<file path="config.mk">
export PLATFORM = ihp-sg13g2
export DESIGN_NAME = risc8_com_uart
export DESIGN_NICKNAME = d
export VERILOG_FILES = /design/src/rtl/risc8_com_uart.sv
export SDC_FILE = /design/constraint.sdc
export NUM_CORES = 1
export LEC_CHECK = 0
export BUFFER_PORTS_ARGS = -buffer_cell sg13g2_buf_2
export CAP_MARGIN = 0
export CORE_AREA = 22 22 145 148
export DETAILED_ROUTE_END_ITERATION = 7
export DIE_AREA = 0 0 167 170
export GPL_ROUTABILITY_DRIVEN = 0
export HOLD_SLACK_MARGIN = 0.1
export PLACE_DENSITY = 0.68
export SLEW_MARGIN = 20
export SYNTH_ARGS = -nofsm -noshare
export SYNTH_HDL_FRONTEND = slang
export SYNTH_SLANG_ARGS = --single-unit
</file>
<file path="constraint.sdc">
create_clock -name clk -period 3.3 [get_ports clk]
set_clock_uncertainty 0.05 [all_clocks]
set_input_delay 0.495 -clock clk [delete_from_list [all_inputs] [get_ports clk]]
set_output_delay 0.495 -clock clk [all_outputs]
set_load 0.02 [all_outputs]
</file>
<file path="src/rtl/risc8_com_uart.sv">
// risc8_com_uart
// Byte-wide UART on the RISC8 COM bus. DATA (at BASE) reads the receive
// holding register and writes into the TX FIFO. STATUS (at BASE+1) reads
// {2'b0, frame_err, tx_busy, rx_overrun, rx_valid, tx_empty, tx_full}.
// Writing STATUS bit 3 clears rx_overrun, and writing bit 5 clears frame_err.
//
// Ports:
//   clk        system clock (single domain)
//   rst        asynchronous, active-low reset
//   com_addr   COM register address
//   com_wr     COM write data
//   com_wr_en  write strobe
//   com_rd_en  read strobe (side effects only)
//   com_rd     combinational read data
//   uart_tx    serial output, idle high
//   uart_rx    serial input, asynchronous to clk
//   irq        equals rx_valid
module risc8_com_uart #(
    parameter logic [7:0] BASE       = 8'hF0,
    parameter int         CLK_DIV    = 16,
    parameter int         FIFO_DEPTH = 4
) (
    input  logic       clk,
    input  logic       rst,
    input  logic [7:0] com_addr,
    input  logic [7:0] com_wr,
    input  logic       com_wr_en,
    input  logic       com_rd_en,
    output logic [7:0] com_rd,
    output logic       uart_tx,
    input  logic       uart_rx,
    output logic       irq
);

    localparam int             CW        = $clog2(CLK_DIV);
    localparam int             AW        = $clog2(FIFO_DEPTH);
    localparam logic [CW-1:0]  DIV_LAST  = CW'(CLK_DIV - 1);
    localparam logic [CW-1:0]  HALF_LAST = CW'(CLK_DIV / 2 - 1);
    localparam logic [7:0]     STAT_ADDR = BASE + 8'd1;

    // ------------------------------------------------------------------
    // Register decode
    // ------------------------------------------------------------------
    logic data_sel, stat_sel;
    logic push, rd_clear, ovr_clr, fe_clr;
    logic tx_full, tx_empty, tx_busy;
    logic rx_valid, rx_overrun, frame_err;
    logic [7:0] rx_data;
    logic tx_pop;

    assign data_sel = (com_addr == BASE);
    assign stat_sel = (com_addr == STAT_ADDR);
    // A push against a full FIFO is dropped even if a pop frees a slot this cycle.
    assign push     = com_wr_en && data_sel && !tx_full;
    assign rd_clear = com_rd_en && data_sel;
    assign ovr_clr  = com_wr_en && stat_sel && com_wr[3];
    assign fe_clr   = com_wr_en && stat_sel && com_wr[5];

    always_comb begin
        com_rd = 8'h00;
        if (data_sel)
            com_rd = rx_data;
        else if (stat_sel)
            com_rd = {2'b00, frame_err, tx_busy, rx_overrun, rx_valid, tx_empty, tx_full};
    end

    assign irq = rx_valid;

    // ------------------------------------------------------------------
    // TX FIFO: pointers carry one extra wrap bit to tell full from empty
    // ------------------------------------------------------------------
    logic [7:0]  fifo_mem [FIFO_DEPTH];
    logic [AW:0] wptr, rptr;
    logic [7:0]  fifo_head;

    assign tx_empty  = (wptr == rptr);
    assign tx_full   = (wptr[AW] != rptr[AW]) && (wptr[AW-1:0] == rptr[AW-1:0]);
    assign fifo_head = fifo_mem[rptr[AW-1:0]];

    always_ff @(posedge clk or negedge rst) begin
        if (!rst) begin
            wptr <= '0;
            rptr <= '0;
        end else begin
            if (push)
                wptr <= wptr + 1'b1;
            if (tx_pop)
                rptr <= rptr + 1'b1;
        end
    end

    always_ff @(posedge clk) begin
        if (push)
            fifo_mem[wptr[AW-1:0]] <= com_wr;
    end

    // ------------------------------------------------------------------
    // TX FSM
    // ------------------------------------------------------------------
    typedef enum logic [1:0] {TIDLE, TSTART, TDATA, TSTOP} tx_state_t;
    tx_state_t     tx_state, tx_next;
    logic [CW-1:0] tx_cnt;
    logic [2:0]    tx_bit;
    logic [7:0]    tx_shift;
    logic          tx_tick;

    assign tx_tick = (tx_cnt == DIV_LAST);
    assign tx_busy = (tx_state != TIDLE);

    always_ff @(posedge clk or negedge rst) begin
        if (!rst) begin
            tx_state <= TIDLE;
            tx_cnt   <= '0;
            tx_bit   <= '0;
        end else begin
            tx_state <= tx_next;
            tx_cnt   <= (tx_state == TIDLE || tx_tick) ? '0 : tx_cnt + 1'b1;
            if (tx_state != TDATA)
                tx_bit <= '0;
            else if (tx_tick)
                tx_bit <= tx_bit + 3'd1;
        end
    end

    always_ff @(posedge clk) begin
        if (tx_pop)
            tx_shift <= fifo_head;
        else if (tx_state == TDATA && tx_tick)
            tx_shift <= {1'b0, tx_shift[7:1]};
    end

    always_comb begin
        tx_next = tx_state;
        tx_pop  = 1'b0;
        uart_tx = 1'b1;
        case (tx_state)
            TIDLE: begin
                if (!tx_empty) begin
                    tx_pop  = 1'b1;
                    tx_next = TSTART;
                end
            end
            TSTART: begin
                uart_tx = 1'b0;
                if (tx_tick)
                    tx_next = TDATA;
            end
            TDATA: begin
                uart_tx = tx_shift[0];
                if (tx_tick && tx_bit == 3'd7)
                    tx_next = TSTOP;
            end
            TSTOP: begin
                // Chain straight into the next start bit when more data waits.
                if (tx_tick) begin
                    if (!tx_empty) begin
                        tx_pop  = 1'b1;
                        tx_next = TSTART;
                    end else begin
                        tx_next = TIDLE;
                    end
                end
            end
            default: tx_next = TIDLE;
        endcase
    end

    // ------------------------------------------------------------------
    // RX synchroniser and falling-edge detector
    // ------------------------------------------------------------------
    logic rx_meta, rx_line, rx_prev, rx_fall;

    always_ff @(posedge clk or negedge rst) begin
        if (!rst) begin
            rx_meta <= 1'b1;
            rx_line <= 1'b1;
            rx_prev <= 1'b1;
        end else begin
            rx_meta <= uart_rx;
            rx_line <= rx_meta;
            rx_prev <= rx_line;
        end
    end

    assign rx_fall = rx_prev && !rx_line;

    // ------------------------------------------------------------------
    // RX FSM
    // ------------------------------------------------------------------
    typedef enum logic [1:0] {RIDLE, RSTART, RDATA, RSTOP} rx_state_t;
    rx_state_t     rx_state, rx_next;
    logic [CW-1:0] rx_cnt;
    logic [2:0]    rx_bit;
    logic [7:0]    rx_shift;
    logic          rx_cnt_clr, rx_sample, stop_ok, stop_bad;
    logic          rx_load, ovr_set;

    always_comb begin
        rx_next    = rx_state;
        rx_cnt_clr = 1'b0;
        rx_sample  = 1'b0;
        stop_ok    = 1'b0;
        stop_bad   = 1'b0;
        case (rx_state)
            RIDLE: begin
                rx_cnt_clr = 1'b1;
                if (rx_fall)
                    rx_next = RSTART;
            end
            RSTART: begin
                // Mid start bit: a line already back high was only a glitch.
                if (rx_cnt == HALF_LAST) begin
                    rx_cnt_clr = 1'b1;
                    rx_next    = rx_line ? RIDLE : RDATA;
                end
            end
            RDATA: begin
                if (rx_cnt == DIV_LAST) begin
                    rx_cnt_clr = 1'b1;
                    rx_sample  = 1'b1;
                    if (rx_bit == 3'd7)
                        rx_next = RSTOP;
                end
            end
            RSTOP: begin
                // Leave at the stop-bit midpoint so the next start edge is seen.
                if (rx_cnt == DIV_LAST) begin
                    rx_cnt_clr = 1'b1;
                    rx_next    = RIDLE;
                    stop_ok    = rx_line;
                    stop_bad   = !rx_line;
                end
            end
            default: rx_next = RIDLE;
        endcase
    end

    // A read-clear landing with a new byte lets the byte in without overrun.
    assign rx_load = stop_ok && (!rx_valid || rd_clear);
    assign ovr_set = stop_ok && rx_valid && !rd_clear;

    always_ff @(posedge clk or negedge rst) begin
        if (!rst) begin
            rx_state   <= RIDLE;
            rx_cnt     <= '0;
            rx_bit     <= '0;
            rx_valid   <= 1'b0;
            rx_overrun <= 1'b0;
            frame_err  <= 1'b0;
        end else begin
            rx_state <= rx_next;
            rx_cnt   <= rx_cnt_clr ? '0 : rx_cnt + 1'b1;
            if (rx_state != RDATA)
                rx_bit <= '0;
            else if (rx_sample)
                rx_bit <= rx_bit + 3'd1;

            if (rx_load)
                rx_valid <= 1'b1;
            else if (rd_clear)
                rx_valid <= 1'b0;

            // Set has priority over a same-cycle clear.
            if (ovr_set)
                rx_overrun <= 1'b1;
            else if (ovr_clr)
                rx_overrun <= 1'b0;

            if (stop_bad)
                frame_err <= 1'b1;
            else if (fe_clr)
                frame_err <= 1'b0;
        end
    end

    always_ff @(posedge clk) begin
        if (rx_sample)
            rx_shift <= {rx_line, rx_shift[7:1]};
        if (rx_load)
            rx_data <= rx_shift;
    end

endmodule

</file>
==> results of run 1 <==
[worst register-to-register path, stage delays in order (launching register included)]
cell,delay (ns)
dfrbpq_1,0.31
xnor2_1,0.16
nand3b_1,0.27
and4_1,0.19
buf_1,0.21
mux2_1,0.19
[per-layer routing]
metal   GRT usage [%]  share of wire (%)  up-vias  wire length, um
Metal5              0                  0        -                0
Metal1              -                  -     1324                -
Metal3           7.62                 43       22             4230
Metal4              0               0.77        0               77
Metal2           13.8                 57     1032             5650
[through the flow]
| stage | setup WS (ns) | utilization (%) |
|---|---|---|
| 2_1_floorplan | 1.56 | - |
| 3_3_place_gp | 1.37 | 51.0 |
| 3_5_place_dp | 1.37 | 51.0 |
| 4_1_cts | 1.36 | 53.9 |
| 5_1_grt | 1.25 | 53.9 |
| 6_report | 1.38 | 53.9 |
[registers in the layout (all words and copies together), names as in the netlist]
signal	flops
rx_meta	1
tx_shift	8
rx_bit	3
tx_bit	3
rx_shift	8
rx_cnt	4
rx_data	8
tx_cnt	4
rx_overrun	1
wptr	3
tx_state	2
rptr	3
irq	1
rx_prev	1
fifo_mem	32
frame_err	1
rx_line	1
rx_state	2
[cells in the final DEF, fill, tap and decap left out, drive strengths merged, types with 2 or more instances in the layout]
master	instances
a21o	3
a21oi	4
a22oi	3
and2	6
and3	2
and4	8
buf	61
dfrbpq	86
inv	20
mux2	61
mux4	8
nand2	23
nand2b	4
nand3	9
nand4	5
nor2	19
nor2b	5
o21ai	11
tiehi	56
xnor2	15
xor2	7
[final cells by class]
cell class,count,share of cell area (%)
flip-flops and latches,86,51.0
clock inverters,10,0.659
clock buffers,17,4.75
multi-input cells,199,33.5
inverters,10,0.659
repair buffers,44,4.53
tie cells,56,4.92
[path summary, 6_finish.rpt]
check                                           end  slack, ns  cells past startpoint
max                                       com_rd[0]       1.38                      4
min                               rx_line$_DFF_PN1_       0.14                      0
max reg2reg                fifo_mem[3][2]$_DFFE_PP_       1.81                      5
min reg2reg                       rx_line$_DFF_PN1_       0.14                      0
max in group asynchronous     tx_bit[1]$_DFFE_PN0P_       2.37                      3
min in group asynchronous       rx_cnt[0]$_DFF_PN0_       0.33                      1
[power groups by stage]
| stage | registers [mW] | logic, mW | clock network (mW) |
|---|---|---|---|
| after global routing | 1.66 | 0.445 | 0.693 |
| after CTS | 1.65 | 0.409 | 0.654 |
| after global placement | 1.66 | 0.402 | 0 |
| after floorplan | 1.64 | 0.352 | 0 |
| final | 1.65 | 0.406 | 0.637 |
| after detailed placement | 1.67 | 0.407 | 0 |
[cell families (layout without fill, tap and decap cells)]
family                    Yosys count  count (layout)  share of synthesized area, %
AOI/OAI and AO/OA                  21              21                          2.94
xor gates and xnor gates           22              22                          4.42
buffers and inverters              24              81                          3.22
DFF                                86              86                          58.4
muxes                              69              69                          19.6
other                               1              56                         0.101
and+or+nand+nor                    87              87                          11.4
==> metrics, run 1 <==
crit path cell chain xnor2_1, nand3b_1, o21ai_1, buf_2; Hold WC Path Type reg -> reg; share of layout cells above drive strength 1 12.8%; ranking of synthesized cells by area dfrbpq_1 (58%), mux2_1 (15%), mux4_1 (4.2%); chip height 170 um; CP Class reg -> out; Core Area 15300 um^2; Port Buffer Count 30; Startpoint Class flop; Power, Total 2.70 mW; n_diodes 0; leak pwr 485 nW; post_cts resized 0; crit path from rptr[0]$_DFFE_PN0P_; WL final 9.96 mm; total gr overflow 0; Post-synth top flop dfrbpq_1; reg-to-reg startpoint rptr[0]$_DFFE_PN0P_; hold buffers post-CTS 0; Die Span X 167 um; num rows 33; Post-Layout Inst Area 8260 um^2; Crit path max-delay family flip-flops; area share of the largest cell type after synthesis 58.4%; post-synthesis cell type with the largest combined area dfrbpq_1; Comb power frac 15.0%; switching fraction of total power 19.1%; nets@finish 435; clk slew on worst S/H paths 0.03 ns; number of antenna violations at the first check in global routing 0; Synth top cells by count dfrbpq_1 (86), mux2_1 (61), nand2_1 (22); total internal power 2.18 mW; P&R area growth vs syn 14.4%; sw power 0.514 mW; All-Layer GR Usage 5.16%; Min Hold Slack 0.144 ns; final hold viol count 0; worst-skew pair later-pin latency 0.34 ns; CTS root buffer buf_4; CP arrival 1.38 ns; Buf/Inv on CP 1; kind of end point of the critical path output port; area of the multi-input gates 2770 um^2; Setup Fix Bufs, Post-CTS 0; Post-Syn Area 7220 um^2; Clock Power Share 23.6%; H-tree depth 4; Synth Instances 310; Tmin final 1.92 ns; Critical Path Fanout Max 7; Tcrit/Tclk final 58.2%; DR DRC count 0; per-cell routed wire length 23.6 um; Worst-Margin Slew 0.437 ns; initial DRC count 95; outcome finished, violations left; Hold Path Origin rx_meta$_DFF_PN1_; vias per cell 5.64; count leader, synth dfrbpq_1; Avg Cell Area, Syn 23.3 um^2; routed vias 2378; MaxCap Viol Count 0; Initial Util 47.1%; Sink Count 86; fin cells 422; # Taps 0; IR drop worst, VDD 3.17 mV; Flop pwr share 61.3%; CTS tree built; synthesized flop and latch total 86; fillers 829; Placed Cells 395; sequential area share after synthesis 58.4%; RSZ-0062 raised after global routing false; sequential cell area 4210 um^2; Slew Viols, Final 0; I/O pin total 31; TritonCTS Buffers 17; Fin Setup TNS 0 ns; Pwr Density 326 nW/um^2; Synth cell types 32; post-route antenna net violation count 0; failing checks fanout limit; setup violators final 0; max-fanout violation count 1; Die Area 28400 um^2; largest net degree at the start of global routing 17; worst-case clock buffer depth 2; first-pass GRT wire length 16.4 mm; Critical Path RT 2.75 ns; vias in the first global route 2582; Slew headroom 82.6%; First-pass DRT Iterations 4; placed instance area 7810 um^2; Slowest-stage cell, CP dfrbpq_1; Synth Warn # 1; HPWL after DPL 7.46 mm; CP max stage delay 0.31 ns; f_max 0.520 GHz
No activity file was read; power rests on OpenSTA's default activity.
==> run 2: changes to the inputs <==
==> constraint.sdc (replaced) <==
create_clock -name clk -period 1.8 [get_ports clk]
set_clock_uncertainty 0.05 [all_clocks]
set_input_delay 0.27 -clock clk [delete_from_list [all_inputs] [get_ports clk]]
set_output_delay 0.27 -clock clk [all_outputs]
set_load 0.02 [all_outputs]
==> run 2 against run 1 <==
The run still ends with fanout limit unresolved. Critical endpoint is now com_rd[1]. First-iteration DRC count shrank 6.3%. Clock-buffer cell count did not move. Largest power group unchanged. Sequential power increased by 83%. Worst hold slack got worse by 0.029 ns. Worst setup slack worse by 1.2 ns.
==> metrics, run 2 (same netlist as run 1, synthesis figures left out) <==
vias per cell 5.51; nets@finish 450; max-fanout violation count 1; routed length on Metal3 4.24 mm; First-pass DRT Iterations 4; R2R setup slack 0.42 ns; Worst-Margin Slew 0.428 ns; reg2reg path depth 5; kind of end point of the critical path output port; CTS tree built; vias in the first global route 2672; Initial Util 47.1%; first-pass GRT wire length 16.4 mm; CP max stage delay 0.29 ns; setup violators final 0; chip height 170 um; Core Area 15300 um^2; num rows 33; # Taps 0; I/O pin total 31; dpl ws 0.215 ns; Hold WC Path Type in -> reg; H-tree depth 4; f_max 0.609 GHz; Metal2 wire length 5.84 mm; Critical Path Fanout Max 6; Critical Path RT 1.48 ns; routed vias 2410; DR DRC count 0; Startpoint Class flop; n_diodes 0; share of layout cells above drive strength 1 13.0%; total internal power 4.02 mW; worst-skew pair later-pin latency 0.34 ns; Clock Power Share 23.5%; final hold viol count 0; sw power 0.961 mW; Hold Crit Depth 3; WL final 10.1 mm; Port Buffer Count 30; initial DRC count 89; crit path cell chain xnor2_1, nand3_1, o21ai_1, buf_2; Slowest-stage cell, CP nand3_1; largest net degree at the start of global routing 17; max reg flops 32; per-cell routed wire length 23.1 um; Setup WS post-layout 0.158 ns; post-route antenna net violation count 0; leak pwr 478 nW; number of antenna violations at the first check in global routing 0; failing checks fanout limit; IR drop worst, VDD 8.16 mV; Comb power frac 15.8%; All-Layer GR Usage 5.16%; switching fraction of total power 19.3%; Die Area 28400 um^2; P&R area growth vs syn 17.3%; Slew Viols, Final 0; Sink Count 86; outcome finished, violations left; TritonCTS Buffers 17; MaxCap Viol Count 0; HPWL after DPL 7.44 mm; Die Span X 167 um; most common cell after layout, fill and taps aside dfrbpq_1; RSZ-0062 raised after global routing false; Min Hold Slack 0.114 ns; Slew headroom 82.9%; Tcrit/Tclk final 91.2%; total gr overflow 0; CP Class reg -> out; Flop pwr share 60.7%; Tmin final 1.64 ns; Fin Setup TNS 0 ns; worst-case clock buffer depth 2; CP arrival 1.32 ns; CTS root buffer buf_4; WL Metal4 19 um; clk slew on worst S/H paths 0.03 ns; Pwr Density 588 nW/um^2; commonest non-fill, non-tap cells in the layout dfrbpq_1 (86), mux2_1 (61), tiehi (56)
[run 2: layout make-up]
| cell class | count | area, um^2 |
|---|---|---|
| Clock buffer | 17 | 392 |
| Clock inverter | 10 | 54.4 |
| Fill cell | 804 | 6860 |
| Inverter | 10 | 54.4 |
| Multi-Input combinational cell | 199 | 2770 |
| Sequential cell | 86 | 4210 |
| Tie cell | 56 | 406 |
| Timing Repair Buffer | 59 | 579 |
[run 2: layer usage]
layer | part of all wire [%] | vias to the layer above | GRT usage, %
Metal3 | 42 | 4 | 7.88
Metal5 | 0 | - | 0
Metal1 | - | 1352 | -
Metal4 | 0.19 | 0 | 0
Metal2 | 58 | 1054 | 13.5
[run 2: power by group through the flow]
| stage | logic (mW) | clock network, mW | registers (mW) |
|---|---|---|---|
| 2_1_floorplan | 0.645 | 0 | 3.01 |
| 3_3_place_gp | 0.748 | 0 | 3.05 |
| 3_5_place_dp | 0.769 | 0 | 3.05 |
| 4_1_cts | 0.785 | 1.20 | 3.03 |
| 5_1_grt | 0.854 | 1.27 | 3.05 |
| 6_report | 0.785 | 1.17 | 3.02 |
[run 2: worst paths after layout]
path,start,to
worst max-delay path,rptr[1]$_DFFE_PN0P_,com_rd[1]
worst min-delay path,com_wr_en,wptr[0]$_DFFE_PN0P_
worst max register to register,rptr[1]$_DFFE_PN0P_,fifo_mem[2][6]$_DFFE_PP_
worst min register to register,rx_meta$_DFF_PN1_,rx_line$_DFF_PN1_
max in group asynchronous,rst,tx_state[1]$_DFFE_PN0P_
min in group asynchronous,rst,rx_cnt[3]$_DFF_PN0_
[run 2: timing repair]
action | CTS | global route
resized for setup | 0 | 0
hold buffers | 8 | 2
setup endpoints to repair | 0 | 1
hold endpoints to repair | 26 | 8
setup buffers | 0 | 1
[run 2: metrics by stage]
step,instance area [um^2],power [mW],cells,util [%]
finish,8460,4.98,437,55.2
CTS,8420,5.01,434,55.0
detailed placement,7850,3.82,399,51.2
floorplan,7620,3.65,365,-
global route,8460,5.17,437,55.2
global placement,7850,3.79,399,51.2
[run 2: worst max-delay path: cells and delay by family, from the launching register on]
family                    cells  cell delay, ns
AOI/OAI and AO/OA             1            0.15
xor gates and xnor gates      1            0.15
DFF                           1            0.27
buffers and inverters         1            0.13
and+or+nand+nor               1            0.29
==> run 3: changes to the inputs <==
--- a/config.mk
+++ b/config.mk
@@ -11,6 +11,7 @@
 export DETAILED_ROUTE_END_ITERATION = 7
 export DIE_AREA = 0 0 167 170
 export GPL_ROUTABILITY_DRIVEN = 0
+export GPL_TIMING_DRIVEN = 0
 export HOLD_SLACK_MARGIN = 0.1
 export PLACE_DENSITY = 0.68
 export SLEW_MARGIN = 20
==> run 3 against run 2 <==
Clock power about the same. Highest routed layer unchanged. Core utilization is 0.82 points higher. Global-route usage grew 0.40 points. Worst hold slack improved by 0.0059 ns. Sequential cell count unchanged. Worst setup slack better by 0.053 ns. Via count is 2.9% higher. Routed wire length rose by 8.5%. Final cell count grew 2.3%. First-iteration DRC count shrank 5.6%. The run still ends with fanout limit unresolved.
==> metrics, run 3 (same netlist as run 1, synthesis figures left out) <==
outcome finished, violations left; failing checks fanout limit; post-route antenna net violation count 0; leak pwr 474 nW; vias per cell 5.55; commonest non-fill, non-tap cells in the layout dfrbpq_1 (86), mux2_1 (61), tiehi (56); max-fanout violation count 1; area of the multi-input gates 2770 um^2; MaxCap Viol Count 0; Critical Path Fanout Max 7; # Taps 0; final hold viol count 0; first-pass GRT wire length 17.7 mm; DR DRC count 0; Core Area 15300 um^2; Worst-Margin Slew 0.407 ns; num rows 33; Tcrit/Tclk final 88.3%; I/O pin total 31; Sink Count 86; First-pass DRT Iterations 4; sequential cell area 4210 um^2; Hold Crit Depth 3; Critical Path RT 1.48 ns; Initial Util 47.1%; sw power 0.982 mW; vias in the first global route 2718; IR drop worst, VDD 12.5 mV; Power, Total 5.02 mW; reg-to-reg startpoint wptr[0]$_DFFE_PN0P_; CP Class reg -> out; CTS root buffer buf_4; RSZ-0062 raised after global routing false; Min Hold Slack 0.120 ns; Die Span X 167 um; kind of end point of the critical path output port; Hold Path Origin com_wr_en; WL final 11.0 mm; R2R setup slack 0.29 ns; Port Buffer Count 30; number of antenna violations at the first check in global routing 0; Slew Viols, Final 0; CP max stage delay 0.26 ns; Tmin final 1.59 ns; P&R area growth vs syn 19.0%; worst-case clock buffer depth 2; CTS tree built; All-Layer GR Usage 5.56%; Fin Setup TNS 0 ns; nets@finish 460; hold path endpoint wptr[0]$_DFFE_PN0P_; HPWL after DPL 8.05 mm; largest net degree at the start of global routing 17; TritonCTS Buffers 17; crit path cell chain xnor2_1, nand3_1, o21ai_1, buf_2; most common cell after layout, fill and taps aside dfrbpq_1; clk slew on worst S/H paths 0.03 ns; routed vias 2479; Clock Power Share 23.5%; share of layout cells above drive strength 1 14.3%; chip height 170 um; per-cell routed wire length 24.5 um; Startpoint Class flop; Hold WC Path Type in -> reg; f_max 0.629 GHz; n_diodes 0; dpl ws 0.00573 ns; Setup WS post-layout 0.210 ns; Flop pwr share 59.9%; reg2reg path depth 7; fillers 782; Slew headroom 83.8%; H-tree depth 4; CP arrival 1.27 ns; setup violators final 0; Comb power frac 16.6%; Slowest-stage cell, CP dfrbpq_1; initial DRC count 84; Worst R2R End fifo_mem[3][1]$_DFFE_PP_; total gr overflow 0; max reg flops 32; worst-skew pair later-pin latency 0.33 ns; Pwr Density 584 nW/um^2; total internal power 4.03 mW; Die Area 28400 um^2; switching fraction of total power 19.6%
-- run 3: worst max-delay path by stage --
stage | start | to | slack, ns
3_3_place_gp | com_addr[1] | com_rd[2] | 0.19
2_1_floorplan | com_addr[1] | com_rd[0] | 0.51
6_report | wptr[0]$_DFFE_PN0P_ | com_rd[1] | 0.21
3_5_place_dp | com_addr[1] | fifo_mem[3][1]$_DFFE_PP_ | 0.006
4_1_cts | com_addr[1] | com_rd[3] | 0.04
5_1_grt | wptr[0]$_DFFE_PN0P_ | com_rd[1] | 0.1
-- run 3: layer usage --
metal | up-vias | wire length [um] | GRT usage (%)
Metal5 | - | 0 | 0
Metal1 | 1373 | - | -
Metal4 | 0 | 54 | 0
Metal2 | 1097 | 6390 | 14.6
Metal3 | 9 | 4520 | 8.45
-- run 3: per-stage QoR --
stage / cells / utilization (%) / area [um^2]
after global placement: 395 / 51.5 / 7890
after floorplan: 365 / - / 7620
after CTS: 444 / 55.8 / 8560
final: 447 / 56.0 / 8590
after detailed placement: 410 / 52.2 / 8000
after global routing: 447 / 56.0 / 8590
-- run 3: repair_timing --
| item | 4_1_cts | 5_1_grt |
|---|---|---|
| hold buffers | 7 | 1 |
| resized for setup | 0 | 0 |
| hold endpoints to repair | 18 | 4 |
| setup buffers | 0 | 2 |
| setup endpoints to repair | 0 | 6 |
-- run 3: layout make-up --
class	count	area share, %
Sequential cell	86	49.0
Multi-Input combinational cell	199	32.2
Timing Repair Buffer	55	6.13
Tie cell	56	4.73
Clock buffer	17	4.56
Buffer	14	2.07
Clock inverter	10	0.634
Inverter	10	0.634
-- run 3: power groups by stage --
stage               Clock [mW]  Combinational [mW]  Sequential [mW]
floorplan                    0               0.645             3.01
global placement             0               0.770             3.03
detailed placement           0               0.827             3.03
CTS                       1.20               0.840             3.00
global route              1.28               0.904             3.02
finish                    1.18               0.835             3.00
-- run 3: critical path: cells and delay by family, from the launching register on --
kind	cells	cell delay (ns)
DFF	1	0.26
xor gates and xnor gates	1	0.14
buffers and inverters	1	0.14
AOI/OAI and AO/OA	1	0.16
and+or+nand+nor	1	0.24
